`config.mk`:
```
export PLATFORM = asap7
export DESIGN_NAME = reset_sequencer
export DESIGN_NICKNAME = d
export VERILOG_FILES = /design/src/rtl/reset_sequencer.sv
export SDC_FILE = /design/constraint.sdc
export NUM_CORES = 1
export LEC_CHECK = 0
export ABC_AREA = 1
export ABC_CLOCK_PERIOD_IN_PS = 160
export CAP_MARGIN = 20
export CORE_ASPECT_RATIO = 1.5
export CORE_UTILIZATION = 45
export CORNER = BC
export CTS_BUF_LIST = BUFx8_ASAP7_75t_R
export CTS_CLUSTER_SIZE = 10
export DETAILED_ROUTE_END_ITERATION = 6
export DONT_BUFFER_PORTS = 1
export SYNTH_ARGS = -nofsm -noshare
export SYNTH_HDL_FRONTEND = slang
export SYNTH_SLANG_ARGS = --single-unit
```
`constraint.sdc`:
```
# times in ps, capacitances in fF
create_clock -name clock -period 160 [get_ports clock]
set_input_delay 32 -clock clock [delete_from_list [all_inputs] [get_ports clock]]
set_output_delay 32 -clock clock [all_outputs]
set_load 2 [all_outputs]
```
`src/rtl/reset_sequencer.sv`:
```
// Reset sequencer: synchronizes rstN release, stretches sync_reset for HOLD_CYCLES and
// services software reset requests. Define RST_WATCHDOG_EN to build the watchdog.
module reset_sequencer #(
  parameter int SYNC_STAGES = 2,
  parameter int HOLD_CYCLES = 16,
  parameter int CNT_W       = 8,
  parameter int WDT_CYCLES  = 200
) (
  input  logic       clock,
  input  logic       rstN,
  input  logic       sw_reset_req,
  input  logic       wdt_kick,
  output logic       sync_reset,
  output logic       reset_done,
  output logic       sw_reset_ack,
  output logic [1:0] reset_cause
);

  typedef enum logic [1:0] {
    SYNC = 2'b00,
    HOLD = 2'b01,
    RUN  = 2'b10
  } state_t;

  localparam logic [1:0] CAUSE_POR = 2'b00;
  localparam logic [1:0] CAUSE_SW  = 2'b01;
  localparam logic [1:0] CAUSE_WDT = 2'b10;

  // Software/watchdog holds last one extra cycle so the request cycle itself is
  // covered: downstream sees HOLD_CYCLES+1 cycles of reset.
  localparam logic [CNT_W-1:0] HOLD_POR_LAST  = CNT_W'(HOLD_CYCLES - 1);
  localparam logic [CNT_W-1:0] HOLD_SOFT_LAST = CNT_W'(HOLD_CYCLES);

  state_t           state, state_nxt;
  logic [CNT_W-1:0] cnt, cnt_nxt;
  logic [1:0]       cause_nxt;
  logic             ack_nxt;
  logic [SYNC_STAGES-1:0] sync_q;
  logic             rel;
  logic             req_q;
  logic             sw_edge;
  logic             wdt_exp;
  logic [CNT_W-1:0] hold_last;

  // Release synchronizer
  always_ff @(posedge clock or negedge rstN) begin
    if (!rstN) begin
      sync_q <= '0;
    end else begin
      sync_q <= {sync_q[SYNC_STAGES-2:0], 1'b1};
    end
  end

  assign rel = sync_q[SYNC_STAGES-1];

  always_ff @(posedge clock or negedge rstN) begin
    if (!rstN) begin
      req_q <= 1'b0;
    end else begin
      req_q <= sw_reset_req;
    end
  end

  assign sw_edge = sw_reset_req & ~req_q;

`ifdef RST_WATCHDOG_EN
  localparam logic [CNT_W-1:0] WDT_LAST = CNT_W'(WDT_CYCLES - 1);

  logic [CNT_W-1:0] wdt_cnt, wdt_cnt_nxt;

  always_comb begin
    wdt_cnt_nxt = '0;
    wdt_exp     = 1'b0;
    if (state == RUN && !wdt_kick) begin
      if (wdt_cnt == WDT_LAST) begin
        wdt_exp = 1'b1;
      end else begin
        wdt_cnt_nxt = wdt_cnt + CNT_W'(1);
      end
    end
  end

  always_ff @(posedge clock or negedge rstN) begin
    if (!rstN) begin
      wdt_cnt <= '0;
    end else begin
      wdt_cnt <= wdt_cnt_nxt;
    end
  end
`else
  logic wdt_kick_unused;
  assign wdt_kick_unused = wdt_kick;
  assign wdt_exp         = 1'b0;
`endif

  assign hold_last = (reset_cause == CAUSE_POR) ? HOLD_POR_LAST : HOLD_SOFT_LAST;

  always_comb begin
    state_nxt = state;
    cnt_nxt   = cnt;
    cause_nxt = reset_cause;
    ack_nxt   = 1'b0;
    case (state)
      SYNC: begin
        cnt_nxt = '0;
        if (rel) state_nxt = HOLD;
      end
      HOLD: begin
        if (cnt == hold_last) begin
          state_nxt = RUN;
          cnt_nxt   = '0;
        end else begin
          cnt_nxt = cnt + CNT_W'(1);
        end
      end
      RUN: begin
        cnt_nxt = '0;
        // Software request takes priority over a same-edge watchdog expiry
        if (sw_edge) begin
          state_nxt = HOLD;
          cause_nxt = CAUSE_SW;
          ack_nxt   = 1'b1;
        end else if (wdt_exp) begin
          state_nxt = HOLD;
          cause_nxt = CAUSE_WDT;
        end
      end
      default: begin
        state_nxt = SYNC;
        cnt_nxt   = '0;
      end
    endcase
  end

  // State and registered outputs
  always_ff @(posedge clock or negedge rstN) begin
    if (!rstN) begin
      state        <= SYNC;
      cnt          <= '0;
      sync_reset   <= 1'b1;
      reset_done   <= 1'b0;
      sw_reset_ack <= 1'b0;
      reset_cause  <= CAUSE_POR;
    end else begin
      state        <= state_nxt;
      cnt          <= cnt_nxt;
      sync_reset   <= (state_nxt != RUN);
      reset_done   <= (state_nxt == RUN);
      sw_reset_ack <= ack_nxt;
      reset_cause  <= cause_nxt;
    end
  end

endmodule

```
==> results of run 1 <==
flip-flops by register name (all words and copies together), names as in the netlist:
register,flops
state,1
sync_reset,1
sw_reset_ack,1
sync_q,2
req_q,1
reset_cause,1
cnt,8
reset_done,1
per-stage QoR:
stage | worst slack [ps] | power [mW] | util (%) | cell area, sq um
final | 9.846 | 0.5974 | 59.09 | 15.45
after CTS | 8.839 | 0.6021 | 59.09 | 15.45
after detailed placement | 10.30 | 0.4336 | 55.57 | 14.54
after global placement | 11.70 | 0.4312 | 55.57 | 14.54
after floorplan | 12.60 | 0.4016 | - | 13.08
after global routing | 3.894 | 0.6197 | 59.09 | 15.45
placed cells by master (no fill, tap or decap), types with 2 or more instances in the layout:
master	instances
AND2x2	2
AND3x1	2
AOI21x1	4
BUFx2	3
BUFx3	3
BUFx8	4
DFFASRHQNx1	16
INVx1	11
INVx2	2
NAND2x1	6
NAND3x2	2
NOR2x1	6
NOR2x2	5
NOR3x1	3
OAI21x1	5
TIEHIx1	17
worst paths after layout:
path                       depth (start not counted)                endpoint                start  slack [ps]
setup / recovery                                   5        cnt[7]$_DFF_PN0_     cnt[0]$_DFF_PN0_          10
hold / removal                                     1  sw_reset_ack$_DFF_PN0_         sw_reset_req         0.8
setup reg to reg                                   5        cnt[7]$_DFF_PN0_     cnt[0]$_DFF_PN0_          10
hold reg to reg                                    1     sync_q[1]$_DFF_PN0_  sync_q[0]$_DFF_PN0_          32
max in group asynchronous                          1    sync_reset$_DFF_PN1_                 rstN         129
min in group asynchronous                          1         req_q$_DFF_PN0_                 rstN           5
worst max-delay path: stages, from the launching register on:
cell	delay, ps
DFFASRHQNx1	51
NOR2x2	26
NAND3x2	20
NOR2x2	13
AND2x4	18
NOR2x2	6
metal layers:
layer / track usage (%) / share of wire [%] / wire length [um] / vias to the layer above
M2: 8.173 / 34 / 57 / 380
M1: - / - / - / 262
M5: 1.956 / 3.6 / 6 / 0
M6: 0 / 0 / 0 / 0
M7: 0 / 0 / 0 / -
M3: 10.27 / 57 / 95 / 17
M4: 1.389 / 3.6 / 6 / 8
layout make-up:
cell class                      count  share of cell area [%]
Multi-Input combinational cell     44                   35.00
Sequential cell                    16                   39.25
Tap cell                           46                   8.679
Inverter                           14                   4.340
Timing Repair Buffer                6                   3.113
Tie cell                           18                   5.094
Clock buffer                        4                   4.528
cell families after synthesis:
group,synth area share [%]
AOI/OAI and AO/OA,10.01
xor gates and xnor gates,2.709
buffers and inverters,6.596
DFF,49.00
other,0.7067
and+or+nand+nor,30.98
power by group through the flow:
stage	sequential (mW)	clock, mW	combinational [mW]
2_1_floorplan	0.214	0	0.187
3_3_place_gp	0.209	0	0.222
3_5_place_dp	0.210	0	0.224
4_1_cts	0.207	0.166	0.229
5_1_grt	0.209	0.170	0.240
6_report	0.207	0.164	0.227
==> summary.txt, run 1 <==
Run status
  • Status: finished, final reports clean

Pwr
  • Comb power frac: 37.9%
  • Clk pwr share: 27.5%
  • VDD IR-drop max: 15.66 mV
  • Proportion of power drawn by flip-flops and latches: 34.6%
  • Pint: 370.1 uW
  • Sw frac: 38.04%
  • Power Dens Cells: 38,660 nW/um^2
  • Static Leak: 7.110 nW
  • Net switching power: 227.3 uW

Drt
  • Avg Vias per Cell: 4.507
  • Post-DRT Antenna Nets: 0
  • Drt drc: 0
  • Pre-Repair DR Iteration Count: 1
  • DRT Wirelength: 166 um
  • Post-DR wirelength/cell: 1.122 um
  • DR iter-0 viols: 0
  • Vias: 667

Timing
  • Max-slew violation count: 0
  • RSZ-0062 raised after global routing: no
  • Setup tns final: 0 ps
  • Slew @ Worst Pin: 52.29 ps
  • Crit path time final: 150.2 ps
  • Peak Freq: 6660 MHz
  • Rel. slew slack: 83.66%
  • Clock skew: 1.123 ps
  • Final Cycle Share: 93.85%
  • Hold slack: 0.8485 ps
  • Setup-failing EPs final: 0
  • Hold Violations, Final: 0

Placed design
  • DP Wirelength: 126.9 um
  • Routability cong.: 0.4682
  • IO Port Bufs: 0
  • Dpl cells: 141

Yosys
  • Netlist Area Pre-Place: 12.38 sq um
  • Mapped Cells: 78
  • Post-synth cell types: 25
  • Sequential-to-total area share from yosys stat: 49.00%
  • Most common cell in the netlist: DFFASRHQNx1
  • Ys flop type: DFFASRHQNx1
  • Synth Warn #: 1
  • Syn_area_per_cell: 0.1587 sq um
  • Largest cells by area after synthesis: DFFASRHQNx1, NOR2x2, NAND3x2
  • Number of synthesized register bits: 16
  • Fraction of registers with async set/reset: 100.0%
  • Post-synth top area share: 49.00%
  • Synth area leader: DFFASRHQNx1
  • Post-synth top cells: DFFASRHQNx1, INVx1, NAND2x1, NOR2x1

Layout
  • Final Non-Filler Cells: 148
  • Sequential cell area: 6.065 sq um
  • Final nets: 107
  • N_diodes: 0
  • Area grow syn2layout: 24.86%
  • Share of cells above drive strength 1: 26.47%
  • Fill cells: 149
  • Multi-input logic area: 5.409 sq um

Setup path
  • Worst-path fanout max: 6
  • Crit start category: register
  • CP required: 180 ps
  • Crit end category: register
  • Critical path type: register to register
  • CP Data Arrival Time: 170 ps

Die
  • Std cell rows: 23
  • Initial core utilization: 47.32%
  • Num ports: 9
  • DIE AREA: 52.91 sq um
  • Chip Height: 8.423 um
  • Core Region: 26.16 sq um
  • Die X: 6.282 um

Run
  • Max Cap Violations: 0

Clock network
  • CTS Sinks: 16
  • Post-CTS resize count: 0
  • Post-CTS setup repair buffer count: 0
  • CTS root buffer: BUFx8
  • Clk buf depth: 2
  • CTS Hold Bufs: 3
  • Worst-skew pair later-pin latency: 33 ps
  • Worst-path clk slew: 10 ps
  • CTS tree: done
  • H-tree levels: 1
  • CTS Buf Count: 3

Global route
  • First-pass GRT wire length: 299 um
  • GRT Total Usage: 4.497%
  • Largest net degree at the start of global routing: 17
  • Total grt overflow: 0
  • Vias in the first global route: 673

Hold path
  • Worst Hold Class: input port to register
(Power assumes the default switching activity.)
==> run 2: changes to the inputs <==
--- a/config.mk
+++ b/config.mk
@@ -15,6 +15,7 @@
 export CTS_CLUSTER_SIZE = 10
 export DETAILED_ROUTE_END_ITERATION = 6
 export DONT_BUFFER_PORTS = 1
+export PLACE_DENSITY = 0.68
 export SYNTH_ARGS = -nofsm -noshare
 export SYNTH_HDL_FRONTEND = slang
 export SYNTH_SLANG_ARGS = --single-unit
==> run 2 against run 1 <==
- worst hold slack lost 0.12 ps
- clock skew grew 0.18 ps
- sequential power is essentially flat
- clock power is essentially flat
- first-iteration DRC count grew 5
- register-to-register slack is essentially flat
- critical path depth is the same
- setup slack gained 0.22 ps
- largest cell class unchanged
- highest routed layer unchanged
==> summary.txt, run 2 (synthesis gave the netlist of run 1 again) <==
Placed design
  • Place WS: 10.09 ps (-0.2089 ps)
  • DP Wirelength: 133.4 um (+5.1%)
  • Routability cong.: 0.4863 (+3.9%)
  • IO Port Bufs: 0 (unchanged)

Setup path
  • CP required: 179 ps (about the same)
  • FF-to-FF Start: cnt[0]$_DFF_PN0_
  • R2R Setup Slk: 10 ps (about the same)
  • CP Data Arrival Time: 169 ps (about the same)
  • Crit end category: register
  • FF-to-FF path depth: 5 (unchanged)
  • Critical path type: register to register
  • Worst-path fanout max: 6 (unchanged)
  • Capturing point of the worst reg2reg path: cnt[7]$_DFF_PN0_
  • Crit start category: register

Clock network
  • CTS Buf Count: 3 (unchanged)
  • CTS Sinks: 16 (unchanged)
  • Post-CTS setup repair buffer count: 0 (unchanged)
  • Post-CTS resize count: 0 (unchanged)
  • CTS root buffer: BUFx8
  • Clk buf depth: 2 (unchanged)
  • CTS tree: done
  • Worst-path clk slew: 10 ps (about the same)
  • Worst-skew pair later-pin latency: 33 ps (about the same)
  • CTS Hold Bufs: 3 (unchanged)
  • H-tree levels: 1 (unchanged)

Layout
  • N_diodes: 0 (unchanged)
  • Most frequent cells in the layout: TIEHIx1, DFFASRHQNx1, INVx1
  • Biggest register: cnt
  • Leading cell type in the layout, fill and taps excluded: TIEHIx1
  • Area grow syn2layout: 24.15%
  • Fin util: 58.75% (-0.33 points)
  • Sequential cell area: 6.065 sq um (unchanged)
  • Biggest regs: cnt: 8 flops, sync_q: 2 flops
  • Fill cells: 168 (+13%)
  • Multi-input logic area: 5.409 sq um (unchanged)
  • Largest register FFs: 8 (unchanged)
  • Share of cells above drive strength 1: 25.74% (-0.73 points)
  • Final nets: 106 (-0.93%)

Global route
  • Vias in the first global route: 720 (+7.0%)
  • First-pass GRT wire length: 298 um (-0.33%)
  • GRT Total Usage: 4.523% (+0.026 points)
  • Largest net degree at the start of global routing: 17 (unchanged)
  • Total grt overflow: 0 (unchanged)

Timing
  • Max-slew violation count: 0 (unchanged)
  • Setup tns final: 0 ps (unchanged)
  • Crit path time final: 149.9 ps (-0.2158 ps)
  • Hold Violations, Final: 0 (unchanged)
  • Slew @ Worst Pin: 52.34 ps (+0.05261 ps)
  • Hold slack: 0.7254 ps (-0.1231 ps)
  • Worst Setup Slack, final: 10.06 ps (+0.2159 ps)
  • Clock skew: 1.303 ps (+0.1805 ps)
  • RSZ-0062 raised after global routing: no
  • Peak Freq: 6669 MHz (+0.14%)
  • Final Cycle Share: 93.71% (-0.13 points)
  • Rel. slew slack: 83.64% (about the same)
  • Setup-failing EPs final: 0 (unchanged)

Hold path
  • Hold depth: 1 (unchanged)
  • Worst Hold Class: input port to register
  • Hold EP: sw_reset_ack$_DFF_PN0_
  • Hold wc startpoint: sw_reset_req

Die
  • DIE AREA: 52.91 sq um (unchanged)
  • Initial core utilization: 47.32% (unchanged)
  • Std cell rows: 23 (unchanged)
  • Chip Height: 8.423 um (unchanged)
  • Num ports: 9 (unchanged)
  • Core Region: 26.16 sq um (unchanged)
  • Die X: 6.282 um (unchanged)

Pwr
  • Power Dens Cells: 38,490 nW/um^2 (-0.43%)
  • Static Leak: 7.038 nW (-1.0%)
  • Overall power: 591.5 uW (-0.99%)
  • VDD IR-drop max: 12.78 mV (-18%)

Run status
  • Status: finished, final reports clean

Drt
  • Pre-Repair DR Iteration Count: 2 (+1)
  • Post-DR wirelength/cell: 1.129 um (+0.68%)
  • DRT Wirelength: 166 um (unchanged)
  • DR iter-0 viols: 5 (+5)
  • Post-DRT Antenna Nets: 0 (unchanged)
  • Avg Vias per Cell: 4.578 (+1.6%)
  • Vias: 673 (+0.90%)
  • Drt drc: 0 (unchanged)

Run
  • Max Cap Violations: 0 (unchanged)
run 2: how the worst max path moves through the flow:
stage	start	endpoint	slack [ps]
after floorplan	cnt[3]$_DFF_PN0_	cnt[7]$_DFF_PN0_	13
after global placement	cnt[0]$_DFF_PN0_	cnt[7]$_DFF_PN0_	12
after detailed placement	cnt[0]$_DFF_PN0_	cnt[7]$_DFF_PN0_	10
after CTS	cnt[0]$_DFF_PN0_	cnt[7]$_DFF_PN0_	8
after global routing	cnt[0]$_DFF_PN0_	cnt[7]$_DFF_PN0_	5
final	cnt[0]$_DFF_PN0_	cnt[7]$_DFF_PN0_	10
run 2: layout make-up:
| type | instances | area share, % |
|---|---|---|
| multi-input combinational | 44 | 35.20 |
| timing repair buffer | 5 | 2.562 |
| clock buffer | 4 | 4.554 |
| sequential | 16 | 39.47 |
| tap | 46 | 8.729 |
| inverter | 14 | 4.364 |
| tie | 18 | 5.123 |
run 2: worst max-delay path, stage by stage (launching register included):
cell and delay [ps]:
DFFASRHQNx1 50, NOR2x2 26, NAND3x2 20, NOR2x2 13
AND2x4 18, NOR2x2 6
run 2: layer usage:
metal  routed length [um]  track usage, %  vias to the layer above
M1                      -               -                      261
M2                     48           6.671                      376
M3                    100           11.17                       24
M4                      8           1.312                       12
M5                      9           2.689                        0
M6                      0               0                        0
M7                      0               0                        -
run 2: per-stage QoR:
stage	instances	area (sq um)
finish	147	15.37
global route	147	15.37
CTS	147	15.37
detailed placement	140	14.45
global placement	140	14.45
floorplan	94	13.08
run 2: power breakdown:
part	total, mW	leakage (nW)	internal [mW]	switching (mW)
logic	0.221	4.66	0.0875	0.133
clock network	0.161	0.609	0.113	0.0486
registers	0.209	1.77	0.166	0.0435
total	0.592	7.04	0.366	0.225
==> run 3: changes to the inputs <==
--- a/config.mk
+++ b/config.mk
@@ -16,6 +16,8 @@
 export DETAILED_ROUTE_END_ITERATION = 6
 export DONT_BUFFER_PORTS = 1
 export PLACE_DENSITY = 0.68
+export RECOVER_POWER = 25
+export SETUP_SLACK_MARGIN = 15.0
 export SYNTH_ARGS = -nofsm -noshare
 export SYNTH_HDL_FRONTEND = slang
 export SYNTH_SLANG_ARGS = --single-unit
==> run 3 against run 2 <==
- setup slack gained 4.1 ps
- count of clock-buffer cells in the layout is the same
- critical path depth is the same
- sequential share of layout area shrank 1.9 points
- register-to-register slack gained 4 ps
- worst hold slack gained 0.32 ps
- final area grew 4.9%
- combinational power grew 24%
- critical path type unchanged
- largest power group unchanged
==> summary.txt, run 3 (synthesis gave the netlist of run 1 again) <==
Run status
  • Status: finished, final reports clean

Pwr
  • VDD IR-drop max: 13.75 mV (+7.5%)
  • Power Dens Cells: 39,640 nW/um^2 (+3.0%)
  • Static Leak: 7.879 nW (+12%)
  • Overall power: 639.3 uW (+8.1%)

Timing
  • Peak Freq: 6857 MHz (+2.8%)
  • Crit path time final: 145.8 ps (-4.108 ps)
  • Hold Violations, Final: 0 (unchanged)
  • Setup-failing EPs final: 0 (unchanged)
  • Setup tns final: 0 ps (unchanged)
  • Clock skew: 1.288 ps (-0.01488 ps)
  • Final Cycle Share: 91.14% (-2.6 points)
  • Slew @ Worst Pin: 54.10 ps (+1.761 ps)
  • Rel. slew slack: 83.09% (-0.55 points)
  • Max-slew violation count: 0 (unchanged)
  • RSZ-0062 raised after global routing: yes

Clock network
  • CTS Sinks: 16 (unchanged)
  • CTS root buffer: BUFx8
  • Worst-path clk slew: 10 ps (about the same)
  • CTS Buf Count: 3 (unchanged)
  • Clk buf depth: 2 (unchanged)
  • Post-CTS resize count: 0 (unchanged)
  • CTS tree: done
  • Worst-skew pair later-pin latency: 33 ps (about the same)
  • H-tree levels: 1 (unchanged)

Layout
  • Biggest regs: cnt: 8 flops, sync_q: 2 flops
  • Biggest register: cnt
  • Leading cell type in the layout, fill and taps excluded: TIEHIx1
  • Area grow syn2layout: 30.28%
  • N_diodes: 0 (unchanged)
  • Largest register FFs: 8 (unchanged)
  • Final nets: 114 (+7.5%)
  • Share of cells above drive strength 1: 31.19% (+5.5 points)
  • Final Non-Filler Cells: 155 (+5.4%)
  • Fill cells: 146 (-13%)
  • Most frequent cells in the layout: TIEHIx1, DFFASRHQNx1, INVx1

Placed design
  • IO Port Bufs: 0 (unchanged)
  • DP Wirelength: 131.4 um (-1.5%)
  • Dpl cells: 140 (unchanged)
  • Routability cong.: 0.4965 (+2.1%)

Die
  • DIE AREA: 52.91 sq um (unchanged)
  • Num ports: 9 (unchanged)
  • Std cell rows: 23 (unchanged)
  • Chip Height: 8.423 um (unchanged)
  • Core Region: 26.16 sq um (unchanged)
  • Initial core utilization: 47.32% (unchanged)
  • Die X: 6.282 um (unchanged)

Hold path
  • Hold EP: sw_reset_ack$_DFF_PN0_
  • Hold wc startpoint: sw_reset_req
  • Worst Hold Class: input port to register
  • Hold depth: 1 (unchanged)

Setup path
  • CP cell instances: BUFx3, AND2x2, NAND3x1, AOI21x1, OAI21x1
  • FF-to-FF path depth: 5 (unchanged)
  • CP Data Arrival Time: 165 ps (-5 ps)
  • Crit start category: register
  • CP peak stage delay: 49 ps (about the same)
  • Critical path type: register to register
  • CP required: 179 ps (about the same)
  • Worst-path fanout max: 4 (-2)
  • FF-to-FF Start: cnt[0]$_DFF_PN0_
  • Crit. Startpoint: cnt[0]$_DFF_PN0_
  • Top Family by Delay on Critical Path: flip-flops
  • Crit path max-delay cell type: DFFASRHQNx1
  • R2R Setup Slk: 14 ps (+4 ps)
  • Crit end category: register
  • Capturing point of the worst reg2reg path: state[0]$_DFF_PN0_
  • Critical path buffers and inverters: 1 (+1)

Global route
  • Total grt overflow: 0 (unchanged)
  • First-pass GRT wire length: 304 um (+2.0%)
  • Vias in the first global route: 720 (unchanged)
  • Largest net degree at the start of global routing: 17 (unchanged)
  • GRT Total Usage: 4.688% (+0.16 points)

Drt
  • Post-DR wirelength/cell: 1.123 um (-0.59%)
  • Pre-Repair DR Iteration Count: 2 (unchanged)
  • Vias: 707 (+5.1%)
  • DR iter-0 viols: 1 (-4)
  • Avg Vias per Cell: 4.561 (-0.37%)
  • Post-DRT Antenna Nets: 0 (unchanged)
  • DRT Wirelength: 174 um (+4.8%)
  • Drt drc: 0 (unchanged)

Run
  • Max Cap Violations: 0 (unchanged)
## run 3: cell types whose count changed in the layout (fill, tap and decap cells not counted), sizes merged
cell,delta
BUF,+8
## run 3: layer usage
metal / wire [um] / track usage (%) / part of all wire [%]
M2: 54 / 7.736 / 31
M4: 8 / 1.620 / 4.6
M7: 0 / 0 / 0
M5: 11 / 3.015 / 6.3
M6: 0 / 0 / 0
M3: 100 / 10.51 / 57
## run 3: worst max path at each step
stage | endpoint | slack [ps] | depth (start not counted)
floorplan | cnt[7]$_DFF_PN0_ | 13 | 5
global placement | cnt[7]$_DFF_PN0_ | 12 | 5
detailed placement | cnt[7]$_DFF_PN0_ | 11 | 5
CTS | cnt[7]$_DFF_PN0_ | 13 | 5
global route | state[0]$_DFF_PN0_ | 9 | 5
finish | state[0]$_DFF_PN0_ | 14 | 5
## run 3: final cells by class
class                      count  area, sq um  area share (%)
clock buffer                   4       0.6998           4.340
inverter                      14       0.6707           4.159
multi-input combinational     44        5.409           33.54
sequential                    16        6.065           37.61
tap                           46        1.341           8.318
tie                           18       0.7873           4.882
timing repair buffer          13        1.152           7.143
## run 3: through the flow
stage	util [%]	hold slack, ps	setup slack (ps)	area, sq um
finish	61.65	1.044	14.17	16.13
global route	61.65	1.450	9.016	16.13
CTS	60.09	0.8171	12.74	15.72
detailed placement	55.24	9.322	10.90	14.45
global placement	55.24	9.888	11.97	14.45
floorplan	-	6.208	12.60	13.08
## run 3: power by group
group | switching [mW] | internal [mW] | total (mW)
combinational | 0.152 | 0.122 | 0.274
sequential | 0.0371 | 0.166 | 0.203
clock | 0.0496 | 0.113 | 0.162
total | 0.238 | 0.401 | 0.639
## run 3: timing repair
item	4_1_cts	5_1_grt
endpoints found under the setup margin	4	5
endpoints found under the hold margin	17	0
hold buffers	3	0
pin swaps	1	6
setup buffers	4	4
